===== src/rtl/cuckoo_lookup.sv =====
// cuckoo_lookup: read-side probe engine for the two-table cuckoo hash store.
// Optional delete-on-hit is compiled in when CUCKOO_DELETE_EN is defined.
//
//  state | meaning
//  IDLE  | ready, waiting for a lookup request
//  RD1   | read enable to table 1 at idx1
//  CMP1  | compare table 1 read data against key
//  RD2   | read enable to table 2 at idx2
//  CMP2  | compare table 2 read data against key
//  DEL   | one-cycle clear pulse to the hit table (CUCKOO_DELETE_EN only)
//  RESP  | response held until rsp_ready
module cuckoo_lookup #(
    parameter int DEPTH = 20,
    parameter int KEY_W = 32,
    parameter int IDX_W = 5
) (
    input  logic             clk,
    input  logic             rst,
    input  logic             req_valid,
    output logic             req_ready,
    input  logic [KEY_W-1:0] req_key,
    input  logic [IDX_W-1:0] req_idx1,
    input  logic [IDX_W-1:0] req_idx2,
    input  logic             req_del,
    output logic             t1_ren,
    output logic             t2_ren,
    output logic [IDX_W-1:0] t1_raddr,
    output logic [IDX_W-1:0] t2_raddr,
    input  logic [KEY_W-1:0] t1_rdata,
    input  logic [KEY_W-1:0] t2_rdata,
    input  logic             t1_rfilled,
    input  logic             t2_rfilled,
`ifdef CUCKOO_DELETE_EN
    output logic             t1_clr,
    output logic             t2_clr,
`endif
    output logic             rsp_valid,
    input  logic             rsp_ready,
    output logic             rsp_hit,
    output logic             rsp_table,
    output logic [IDX_W-1:0] rsp_index
);

`ifdef CUCKOO_DELETE_EN
    typedef enum logic [2:0] {IDLE, RD1, CMP1, RD2, CMP2, RESP, DEL} state_t;
`else
    typedef enum logic [2:0] {IDLE, RD1, CMP1, RD2, CMP2, RESP} state_t;
`endif

    // One extra bit so DEPTH == 2**IDX_W still compares correctly.
    localparam logic [IDX_W:0] DEPTH_L = (IDX_W+1)'(DEPTH);

    state_t           state_q, state_d, hit_next;
    logic [KEY_W-1:0] key_q;
    logic [IDX_W-1:0] idx1_q, idx2_q;
    logic             del_q;
    logic             req_in1, req_in2, q_in2;
    logic             hit1, hit2;

    assign req_in1 = {1'b0, req_idx1} < DEPTH_L;
    assign req_in2 = {1'b0, req_idx2} < DEPTH_L;
    assign q_in2   = {1'b0, idx2_q} < DEPTH_L;
    assign hit1    = t1_rfilled && (t1_rdata == key_q);
    assign hit2    = t2_rfilled && (t2_rdata == key_q);

    // Addresses follow the latched indices, so during DEL they already sit at the hit slot.
    assign t1_raddr = idx1_q;
    assign t2_raddr = idx2_q;

`ifdef CUCKOO_DELETE_EN
    logic del_unused;
    assign del_unused = 1'b0;
`else
    logic del_unused;
    assign del_unused = req_del;
`endif

    always_ff @(posedge clk) begin
        if (rst) begin
            state_q <= IDLE;
        end else begin
            state_q <= state_d;
        end
    end

    always_comb begin
        state_d   = state_q;
        req_ready = 1'b0;
        t1_ren    = 1'b0;
        t2_ren    = 1'b0;
        rsp_valid = 1'b0;
`ifdef CUCKOO_DELETE_EN
        t1_clr    = 1'b0;
        t2_clr    = 1'b0;
        hit_next  = del_q ? DEL : RESP;
`else
        hit_next  = RESP;
`endif
        case (state_q)
            IDLE: begin
                req_ready = 1'b1;
                if (req_valid) begin
                    if (req_in1)      state_d = RD1;
                    else if (req_in2) state_d = RD2;
                    else              state_d = RESP;
                end
            end
            RD1: begin
                t1_ren  = 1'b1;
                state_d = CMP1;
            end
            CMP1: begin
                if (hit1)       state_d = hit_next;
                else if (q_in2) state_d = RD2;
                else            state_d = RESP;
            end
            RD2: begin
                t2_ren  = 1'b1;
                state_d = CMP2;
            end
            CMP2: begin
                state_d = hit2 ? hit_next : RESP;
            end
`ifdef CUCKOO_DELETE_EN
            DEL: begin
                t1_clr  = ~rsp_table;
                t2_clr  = rsp_table;
                state_d = RESP;
            end
`endif
            RESP: begin
                rsp_valid = 1'b1;
                if (rsp_ready) state_d = IDLE;
            end
            default: state_d = IDLE;
        endcase
    end

    always_ff @(posedge clk) begin
        if (rst) begin
            key_q     <= '0;
            idx1_q    <= '0;
            idx2_q    <= '0;
            del_q     <= 1'b0;
            rsp_hit   <= 1'b0;
            rsp_table <= 1'b0;
            rsp_index <= '0;
        end else begin
            case (state_q)
                IDLE: begin
                    if (req_valid) begin
                        key_q     <= req_key;
                        idx1_q    <= req_idx1;
                        idx2_q    <= req_idx2;
`ifdef CUCKOO_DELETE_EN
                        del_q     <= req_del;
`else
                        del_q     <= 1'b0;
`endif
                        rsp_hit   <= 1'b0;
                        rsp_table <= 1'b0;
                        rsp_index <= '0;
                    end
                end
                CMP1: begin
                    if (hit1) begin
                        rsp_hit   <= 1'b1;
                        rsp_table <= 1'b0;
                        rsp_index <= idx1_q;
                    end
                end
                CMP2: begin
                    if (hit2) begin
                        rsp_hit   <= 1'b1;
                        rsp_table <= 1'b1;
                        rsp_index <= idx2_q;
                    end
                end
                default: ;
            endcase
        end
    end

endmodule


===== config.mk =====
export PLATFORM = asap7
export DESIGN_NAME = cuckoo_lookup
export DESIGN_NICKNAME = d
export VERILOG_FILES = /design/src/rtl/cuckoo_lookup.sv
export SDC_FILE = /design/constraint.sdc
export NUM_CORES = 1
export LEC_CHECK = 0
export ABC_AREA = 1
export BUFFER_PORTS_ARGS = -buffer_cell BUFx4_ASAP7_75t_R
export CAP_MARGIN = 20
export CORE_UTILIZATION = 54
export CORNER = BC
export CTS_CLUSTER_DIAMETER = 5
export DETAILED_ROUTE_END_ITERATION = 8
export PLACE_DENSITY = 0.88
export SYNTH_ARGS = -nofsm -noshare
export SYNTH_HDL_FRONTEND = slang
export SYNTH_SLANG_ARGS = --single-unit

===== constraint.sdc =====
# times in ps, capacitances in fF
create_clock -name clk -period 250 [get_ports clk]
set_input_delay 25 -clock clk [delete_from_list [all_inputs] [get_ports clk]]
set_output_delay 25 -clock clk [all_outputs]
set_load 5 [all_outputs]

==> flow_summary_export.csv, run 1 <==
group,metric,value,unit
run_status,outcome,"complete, no violations",
worst_setup_path,crit_path_end_kind,"flop",
detailed_routing,wirelength,1440,µm
worst_setup_path,critPathLaunchType,"flop",
power,power_density,28600,mW/mm²
floorplanning,die_width,12.6,µm
floorplanning,rows,39,
timing,setup_tns,0,ps
floorplanning,die_area,159,µm²
place,place.gp.congestion,0.554,
run,cap_violations,0,
detailed_routing,route.detailed.drc,0,
global_routing,grt_overflow,0,
timing,hold_violations,0,
detailed_routing,avgViaCountPerCell,6.64,
power,p_leak,52.6,nW
clock_network,cts_tree,"built",
detailed_routing,vias,4899,
timing,worstMarginPinSlew,66.1,ps
worst_setup_path,worstPathArrival,251,ps
detailed_routing,final_antenna_net_count,0,
power,p_comb_frac,0.618,
global_routing,grt_pass1_wl,2260,µm
worst_setup_path,critPathLaunch,"key_q[11]$_SDFFE_PP0P_",
place,detailedPlacementHpwl,1160,µm
synth,ys_seq_elements,52,
power,seqPwrFrac,0.293,
global_routing,grt_max_degree,36,
synth,syn_area_per_cell,0.123,µm²
worst_setup_path,worst-setup-path-type,"reg2reg",
power,internal-power,1.31,mW
synth,netlist_instances,494,
cells_and_area,area_delta_synth_final,30.4,%
timing,clock_skew,5.01,ps
timing,relSlewSlack,0.794,
cells_and_area,antenna_cells,0,
clock_network,h-tree-depth,2,
timing,hold_slack,0.549,ps
floorplanning,coreArea,111,µm²
clock_network,path_clk_slew,39,ps
detailed_routing,wl_per_cell,1.95,µm
cells_and_area,finalNetCount,772,
synth,ys_seq_area_frac,0.249,
synth,syn_area,60.9,µm²
clock_network,cts_setup_buffers,0,
worst_setup_path,rr_startpoint,"key_q[11]$_SDFFE_PP0P_",
place,port_buffers,132,
power,p_sw_frac,0.424,
clock_network,cts-root-buf,"BUFx2",
clock_network,cts_buffers,5,
timing,rsz0062_at_grt,"false",
floorplanning,ios,134,
power,switchingPower,0.964,mW
detailed_routing,first_pass_iters,4,
synth,ys_types,31,
timing,period_minus_slack,215,ps
clock_network,clk_latency,46,ps
global_routing,grt_pass1_vias,4821,
detailed_routing,drtIter0Drc,71,
clock_network,cts_num_sinks,52,
min_path,hold_class,"in2reg",
timing,setup_viol,0,
cells_and_area,drive_gt1_frac,0.512,
synth,synth_fp_nets,607,
floorplanning,die_h,12.6,µm
min_path,hold_start,"t2_rfilled",
timing,final-max-slew-violation-count,0,
worst_setup_path,required,286,ps
timing,period_share,0.861,
cells_and_area,num-fill-cells,574,
floorplanning,start_util,0.546,
power,ir_worst_vdd,0.0121,V
synth,synth_warnings,1,
timing,max_freq,4650,MHz
worst_setup_path,worstPathMaxFanout,6,
clock_network,cts_buffer_depth,2,
power,clkPwrFrac,0.089,
global_routing,track_usage,0.109,
==> critical path, stage by stage, from the launching register on <==
cell	delay, ps
DFFHQNx1	64
XOR2x2	33
NAND2x1	7
NOR2x1	9
NAND2x1	8
NOR2x1	11
NAND3x1	12
AOI21x1	33
NAND3x1	14
AOI21x1	11
==> path summary, 6_finish.rpt <==
check | end | slack [ps] | cells past startpoint
hold / removal | rsp_table$_SDFFE_PP0P_ | 0.5 | 3
hold reg to reg | rsp_hit$_SDFFE_PP0P_ | 46 | 3
setup reg to reg | rsp_index[4]$_SDFFE_PP0P_ | 35 | 9
setup / recovery | rsp_index[4]$_SDFFE_PP0P_ | 35 | 9
==> layout make-up <==
cell class              count  area, µm²  share of cell area
well taps                  78       2.27              0.0287
repair buffers            177       17.0               0.214
clock buffers               6      0.802              0.0101
clock inverters             2      0.190             0.00239
inverters                  70       3.21              0.0404
multi-input cells         353       40.8               0.514
flip-flops and latches     52       15.2               0.191
==> Yosys cell counts, drive strengths merged <==
cell    count  area share
INV        70       0.053
NAND2      67       0.096
DFFHQN     52        0.25
NOR2       51       0.074
OA21       46       0.077
XNOR2      40        0.11
XOR2       28       0.074
OA211      20       0.038
BUF        19       0.029
OAI21      17       0.033
NAND3      16       0.042
AOI21      15       0.029
AND3       13       0.021
AND2        9       0.013
AOI22       9       0.022
AO32        5      0.0096
OAI22       4      0.0096
AND4        3      0.0050
NOR3        3      0.0079
OR4         3      0.0050
OR2         2      0.0029
AOI211      1      0.0029
OA22        1      0.0024
==> flip-flops by register name, indices dropped and copies added (netlist names) <==
| name | count |
|---|---|
| t2_raddr | 5 |
| state_q | 3 |
| rsp_table | 1 |
| rsp_hit | 1 |
| t1_raddr | 5 |
| key_q | 32 |
| rsp_index | 5 |
==> kinds of logic (layout without fill, tap and decap cells) <==
group,after synthesis,in the layout,synth area share
xor gates and xnor gates,68,68,0.180
DFF,52,52,0.249
and+or+nand+nor,167,167,0.267
buffers and inverters,89,255,0.0812
AOI/OAI and AO/OA,118,118,0.223
==> layer usage <==
metal  vias up  GRT usage  part of all wire  routed length, µm
M7           -          0                 0                  0
M6           0          0                 0                  0
M5           2     0.0466             0.066                 95
M4          97     0.0345              0.11                157
M3         342      0.215              0.48                688
M2        2532      0.235              0.35                496
M1        1926          -                 -                  -
==> per-stage QoR <==
stage / std cells / area (µm²) / setup slack [ps] / utilization / total power [mW]
detailed placement: 691 / 75.5 / 38.4 / 0.678 / 2.06
global placement: 691 / 75.5 / 41.9 / 0.678 / 2.03
floorplan: 494 / 60.9 / 54.5 / - / 1.83
global route: 738 / 79.4 / 28.0 / 0.712 / 2.34
CTS: 723 / 78.3 / 36.2 / 0.702 / 2.26
finish: 738 / 79.4 / 34.7 / 0.712 / 2.27
==> repair_timing <==
item	4_1_cts	5_1_grt
hold buffers	24	15
endpoints found under the setup margin	0	0
endpoints found under the hold margin	31	15
resized for setup	0	0
==> power groups by stage <==
stage,registers (mW),clock network (mW),logic (mW)
after floorplan,0.634,0,1.20
after global placement,0.674,0,1.36
after detailed placement,0.679,0,1.38
after CTS,0.665,0.202,1.39
after global routing,0.675,0.211,1.45
final,0.666,0.202,1.40
==> layout by cell type (no fill, tap or decap), drive strengths merged <==
cell type / count
INV: 72
XNOR2: 40
AND3: 13
OA21: 46
OR2: 2
NOR3: 3
DFFHQN: 52
OA22: 1
NOR2: 51
AO32: 5
OA211: 20
AOI21: 15
BUF: 183
NAND2: 67
NAND3: 16
OAI22: 4
OR4: 3
XOR2: 28
OAI21: 17
AOI211: 1
AND4: 3
AND2: 9
AOI22: 9
Power figures use the tool's default switching activity.
==> run 2: changes to the inputs <==
- PLACE_DENSITY: 0.88 -> 0.84
==> run 2 against run 1 <==
Compared with the run above: cell area down 1.2%; combinational power about the same; non-clock buffer count fell by 13; die area unchanged; power is 1.3% lower; utilization decreased by 0.88 points; global-route usage down 0.34 points; setup slack better by 1.1 ps; sequential share of layout area rose by 0.24 points; sequential power about the same; clock skew fell by 0.21 ps; critical path type unchanged.
==> flow_summary_export.csv, run 2 (synthesized netlist as in run 1, its figures left out) <==
group,metric,value,unit
timing,max_freq,4670,MHz
detailed_routing,wl_m4,131,µm
clock_network,cts_num_sinks,52,
cells_and_area,area_delta_synth_final,28.8,%
cells_and_area,top_register,"key_q",
cells_and_area,final_cells,725,
run_status,outcome,"complete, no violations",
floorplanning,coreArea,111,µm²
cells_and_area,final_common_cell,"BUFx4",
cells_and_area,finalNetCount,759,
detailed_routing,drtIter0Drc,46,
clock_network,cts-root-buf,"BUFx2",
place,place.gp.congestion,0.563,
worst_setup_path,cp_slowest_cell,"DFFHQNx1",
floorplanning,die_width,12.6,µm
place,detailedPlacementHpwl,1130,µm
global_routing,grt_use_m2,0.239,
global_routing,track_usage,0.105,
timing,setup_tns,0,ps
timing,relSlewSlack,0.781,
global_routing,grtUsagem4,0.0301,
min_path,min_to,"rsp_table$_SDFFE_PP0P_",
power,clkPwrFrac,0.087,
power,seqPwrFrac,0.296,
worst_setup_path,critPathLaunchType,"flop",
detailed_routing,wl_m2,511,µm
power,p_sw_frac,0.421,
timing,period_minus_slack,214,ps
timing,rsz0062_at_grt,"false",
worst_setup_path,worst-path-buf-inv,3,
global_routing,grt_pass1_wl,2190,µm
place,placed_area,75.4,µm²
global_routing,grtUsagem3,0.204,
min_path,hold_class,"in2reg",
timing,setup_viol,0,
run,cap_violations,0,
timing,clock_skew,4.80,ps
worst_setup_path,worstPathMaxFanout,8,
worst_setup_path,rr_worst_depth,10,
detailed_routing,vias,4733,
worst_setup_path,crit_path_cell_trace,"INVx2 -> AND3x4 -> INVx3 -> NOR2x1 -> AND2x2 -> NAND3x1 -> INVx2 -> AOI21x1 -> OAI21x1 -> AOI21x1",
cells_and_area,most-common-layout-cells,"BUFx4, NAND2x1, INVx1",
power,power_density,28600,mW/mm²
min_path,worstHoldPathCells,3,
worst_setup_path,crit_path_end_kind,"flop",
clock_network,h-tree-depth,2,
timing,hold_violations,0,
worst_setup_path,cp_slowest_stage_delay,60,ps
floorplanning,start_util,0.546,
worst_setup_path,required,284,ps
place,dp.cells,689,
clock_network,clk_latency,45,ps
worst_setup_path,worstPathArrival,248,ps
worst_setup_path,crit_family,"simple AND/OR/NAND/NOR gates",
worst_setup_path,worst-setup-path-type,"reg2reg",
detailed_routing,first_pass_iters,4,
detailed_routing,route.detailed.drc,0,
global_routing,grt_max_degree,33,
detailed_routing,wirelength,1370,µm
global_routing,grt_pass1_vias,4777,
power,internal-power,1.30,mW
cells_and_area,antenna_cells,0,
clock_network,cts_buffer_depth,2,
floorplanning,rows,39,
timing,final-max-slew-violation-count,0,
min_path,hold_start,"t2_rfilled",
power,switchingPower,0.945,mW
detailed_routing,m3_length,643,µm
power,ir_worst_vdd,0.0119,V
clock_network,cts_buffers,5,
cells_and_area,design_area,78.4,µm²
cells_and_area,largest_reg_flops,32,
detailed_routing,final_antenna_net_count,0,
clock_network,ctsResizeCount,0,
floorplanning,die_area,159,µm²
global_routing,grt_overflow,0,
floorplanning,die_h,12.6,µm
timing,period_share,0.857,
detailed_routing,wl_per_cell,1.89,µm
detailed_routing,avgViaCountPerCell,6.53,
timing,worstMarginPinSlew,70.1,ps
worst_setup_path,rrSetupSlack,36,ps
power,p_comb_frac,0.617,
clock_network,cts_tree,"built",
floorplanning,ios,134,
clock_network,path_clk_slew,38,ps
global_routing,busiest_layer,"M2",
worst_setup_path,rr_startpoint,"state_q[2]$_SDFFE_PP0P_",
place,port_buffers,132,
cells_and_area,drive_gt1_frac,0.502,
worst_setup_path,critPathLaunch,"state_q[2]$_SDFFE_PP0P_",
power,p_leak,51.9,nW
worst_setup_path,r2r-end,"rsp_index[4]$_SDFFE_PP0P_",
[run 2: changes by cell type in the layout (fill, tap and decap cells not counted)]
cell and delta:
INVx3 -1, BUFx2 -11, BUFx12 +2, BUFx3 -3, BUFx6f +1, INVx5 +1
BUFx24 -1, INVx6 -1
[run 2: timing repair]
action | 4_1_cts | 5_1_grt
endpoints found under the hold margin | 31 | 4
hold buffers | 24 | 4
setup buffers | 0 | 0
[run 2: worst register-to-register path: stages, from the launching register on]
cell and delay (ps):
DFFHQNx1 60, INVx2 11, AND3x4 23, INVx3 9, NOR2x1 7, AND2x2 16, NAND3x1 17, INVx2 8
AOI21x1 30, OAI21x1 14, AOI21x1 9
[run 2: worst max path at each step]
stage                                 to  slack (ps)  depth (start not counted)
3_3_place_gp   rsp_index[0]$_SDFFE_PP0P_          41                          9
3_5_place_dp   rsp_index[0]$_SDFFE_PP0P_          37                          9
6_report       rsp_index[4]$_SDFFE_PP0P_          36                         10
2_1_floorplan     rsp_table$_SDFFE_PP0P_          54                         10
4_1_cts        rsp_index[0]$_SDFFE_PP0P_          37                          9
5_1_grt           rsp_table$_SDFFE_PP0P_          26                         10
[run 2: routing by layer]
metal	up-vias	part of all wire
M6	0	0
M1	1900	-
M2	2441	0.37
M3	304	0.47
M7	-	0
M4	88	0.096
M5	0	0.063
[run 2: power by group through the flow]
stage,clock network (mW),logic [mW],registers [mW]
6_report,0.196,1.38,0.663
5_1_grt,0.206,1.44,0.673
3_5_place_dp,0,1.37,0.678
4_1_cts,0.197,1.38,0.664
3_3_place_gp,0,1.36,0.674
2_1_floorplan,0,1.20,0.634
[run 2: per-stage QoR]
stage | util | power (mW) | setup slack (ps) | hold WS [ps]
after floorplan | - | 1.83 | 54.5 | 27.7
after global placement | 0.677 | 2.03 | 40.7 | 43.4
after detailed placement | 0.677 | 2.05 | 36.9 | 43.8
after CTS | 0.701 | 2.24 | 36.9 | 2.60
after global routing | 0.703 | 2.32 | 26.3 | 0.558
final | 0.703 | 2.24 | 35.8 | 2.92
[run 2: cell type report]
| cell class | count | area [µm²] |
|---|---|---|
| inverter | 70 | 3.21 |
| clock inverter | 1 | 0.102 |
| multi-input combinational | 353 | 40.8 |
| clock buffer | 7 | 0.831 |
| timing repair buffer | 164 | 16.0 |
| fill | 586 | 33.1 |
| sequential | 52 | 15.2 |
| tap | 78 | 2.27 |
==> run 3: changes to the inputs <==
- CORE_UTILIZATION: 54 -> 49
- PLACE_DENSITY: 0.84 -> 0.8
- clock period: 250 -> 190 ps (I/O delays scaled with it)
==> run 3 against run 2 <==
Compared with the run above: the run now ends with setup timing unresolved; power rose by 50%; sequential power rose by 24%; die area rose by 8.5%; count of clock-buffer cells in the layout fell by 1; clock skew fell by 1.1 ps; global-route usage fell by 0.16 points; cell area rose by 10%; critical endpoint is now rsp_index[3]$_SDFFE_PP0P_.
==> flow_summary_export.csv, run 3 (synthesized netlist as in run 1, its figures left out) <==
group,metric,value,unit
cells_and_area,largest_reg_flops,32,
global_routing,grt_pass1_wl,2340,µm
worst_setup_path,worstPathMaxFanout,6,
cells_and_area,design_area,86.4,µm²
floorplanning,coreArea,120,µm²
worst_setup_path,rr_startpoint,"key_q[6]$_SDFFE_PP0P_",
detailed_routing,wirelength,1480,µm
global_routing,grtUsagem3,0.204,
timing,period_minus_slack,194,ps
global_routing,busiest_layer,"M2",
worst_setup_path,required,237,ps
timing,hold_violations,0,
place,detailedPlacementHpwl,1190,µm
clock_network,cts-root-buf,"BUFx4",
detailed_routing,vias,5070,
cells_and_area,top_register,"key_q",
detailed_routing,avgViaCountPerCell,6.30,
global_routing,grt_pass1_vias,5075,
place,port_buffers,132,
floorplanning,rows,40,
cells_and_area,most-common-layout-cells,"BUFx4, NAND2x1, INVx1",
floorplanning,die_area,173,µm²
cells_and_area,antenna_cells,0,
cells_and_area,num-fill-cells,589,
global_routing,grt_max_degree,30,
run_status,violations,"setup timing",
clock_network,clk_latency,46,ps
floorplanning,ios,134,
timing,fin_ws,-3.71,ps
power,ir_worst_vdd,0.0227,V
clock_network,h-tree-depth,2,
detailed_routing,drtIter0Drc,56,
place,dp_worst_setup_slack,-11.8,ps
min_path,hold_class,"in2reg",
cells_and_area,final_common_cell,"BUFx4",
worst_setup_path,worst-setup-path-type,"reg2reg",
global_routing,grtUsagem4,0.0296,
cells_and_area,finalNetCount,837,
timing,setup_tns,-26.8,ps
run_status,outcome,"finished, violations left",
timing,hold_slack,1.47,ps
worst_setup_path,critPathLaunch,"key_q[6]$_SDFFE_PP0P_",
power,power,3.36,mW
clock_network,cts_buffers,5,
clock_network,cts_tree,"built",
worst_setup_path,critPathLaunchType,"flop",
detailed_routing,route.detailed.drc,0,
timing,final-max-slew-violation-count,0,
floorplanning,die_h,13.1,µm
power,p_leak,60.7,nW
cells_and_area,drive_gt1_frac,0.577,
floorplanning,die_width,13.1,µm
worst_setup_path,crit_path_end_kind,"flop",
timing,rsz0062_at_grt,"true",
clock_network,path_clk_slew,26,ps
cells_and_area,area_delta_synth_final,41.9,%
place,place.gp.congestion,0.583,
timing,max_freq,5160,MHz
timing,setup_viol,8,
timing,clock_skew,3.74,ps
power,power_density,38900,mW/mm²
detailed_routing,final_antenna_net_count,0,
run,cap_violations,0,
place,placed_area,80.3,µm²
timing,period_share,1.02,
worst_setup_path,worstPathArrival,240,ps
detailed_routing,wl_per_cell,1.84,µm
global_routing,grt_overflow,0,
clock_network,cts_num_sinks,52,
global_routing,grt_use_m2,0.223,
detailed_routing,first_pass_iters,4,
timing,worstMarginPinSlew,55.2,ps
global_routing,track_usage,0.104,
floorplanning,start_util,0.509,
timing,relSlewSlack,0.827,
clock_network,cts_buffer_depth,2,
min_path,hold_start,"req_idx2[3]",
run 3: cell count changes in the layout (fill, tap and decap cells not counted), moves of 4 or more:
| cell | previous run | this run |
|---|---|---|
| BUFx4 | 132 | 136 |
| DFFHQNx2 | 0 | 10 |
| BUFx3 | 1 | 53 |
| DFFHQNx1 | 52 | 42 |
| BUFx6f | 3 | 12 |
| BUFx2 | 33 | 46 |
run 3: layout make-up:
class | instances | area, µm² | share of cell area
clock inverters | 2 | 0.452 | 0.00523
well taps | 80 | 2.33 | 0.0270
inverters | 70 | 3.24 | 0.0375
flip-flops and latches | 52 | 15.3 | 0.177
repair buffers | 242 | 23.1 | 0.267
clock buffers | 6 | 0.948 | 0.0110
multi-input cells | 353 | 41.0 | 0.475
run 3: path summary, 6_finish.rpt:
kind	to	slack [ps]	cells after the start
min reg2reg	rsp_index[0]$_SDFFE_PP0P_	45	3
max	rsp_index[3]$_SDFFE_PP0P_	-4	10
min	t2_raddr[3]$_SDFFE_PP0P_	1	3
max reg2reg	rsp_index[3]$_SDFFE_PP0P_	-4	10
run 3: worst max-delay path: stages, from the launching register on:
cell      delay (ps)
DFFHQNx2          56
XOR2x2            26
NAND2x1           11
NOR2x1            11
NAND2x1           11
NOR2x1            12
NAND3x1           16
AOI21x1           12
BUFx6f            18
NAND3x1           11
AOI21x1            8
run 3: what timing repair did:
action | CTS | global route
hold buffers | 45 | 1
endpoints found under the hold margin | 50 | 1
endpoints found under the setup margin | 9 | 10
resized for setup | 5 | 6
pin swaps | 3 | 8
setup buffers | 5 | 5
run 3: report_power, final:
group,internal [mW],leakage (nW),switching (mW)
clock network,0.145,1.03,0.164
registers,0.681,8.83,0.139
logic,1.19,50.8,1.04
run 3: layer usage:
layer | share of wire | routed length [µm]
M2 | 0.35 | 523
M3 | 0.48 | 708
M4 | 0.10 | 155
M5 | 0.065 | 97
M6 | 0 | 0
M7 | 0 | 0
run 3: stage by stage:
step | instances | util
6_report | 805 | 0.723
3_3_place_gp | 741 | 0.672
3_5_place_dp | 741 | 0.672
4_1_cts | 799 | 0.716
5_1_grt | 805 | 0.723
2_1_floorplan | 494 | -
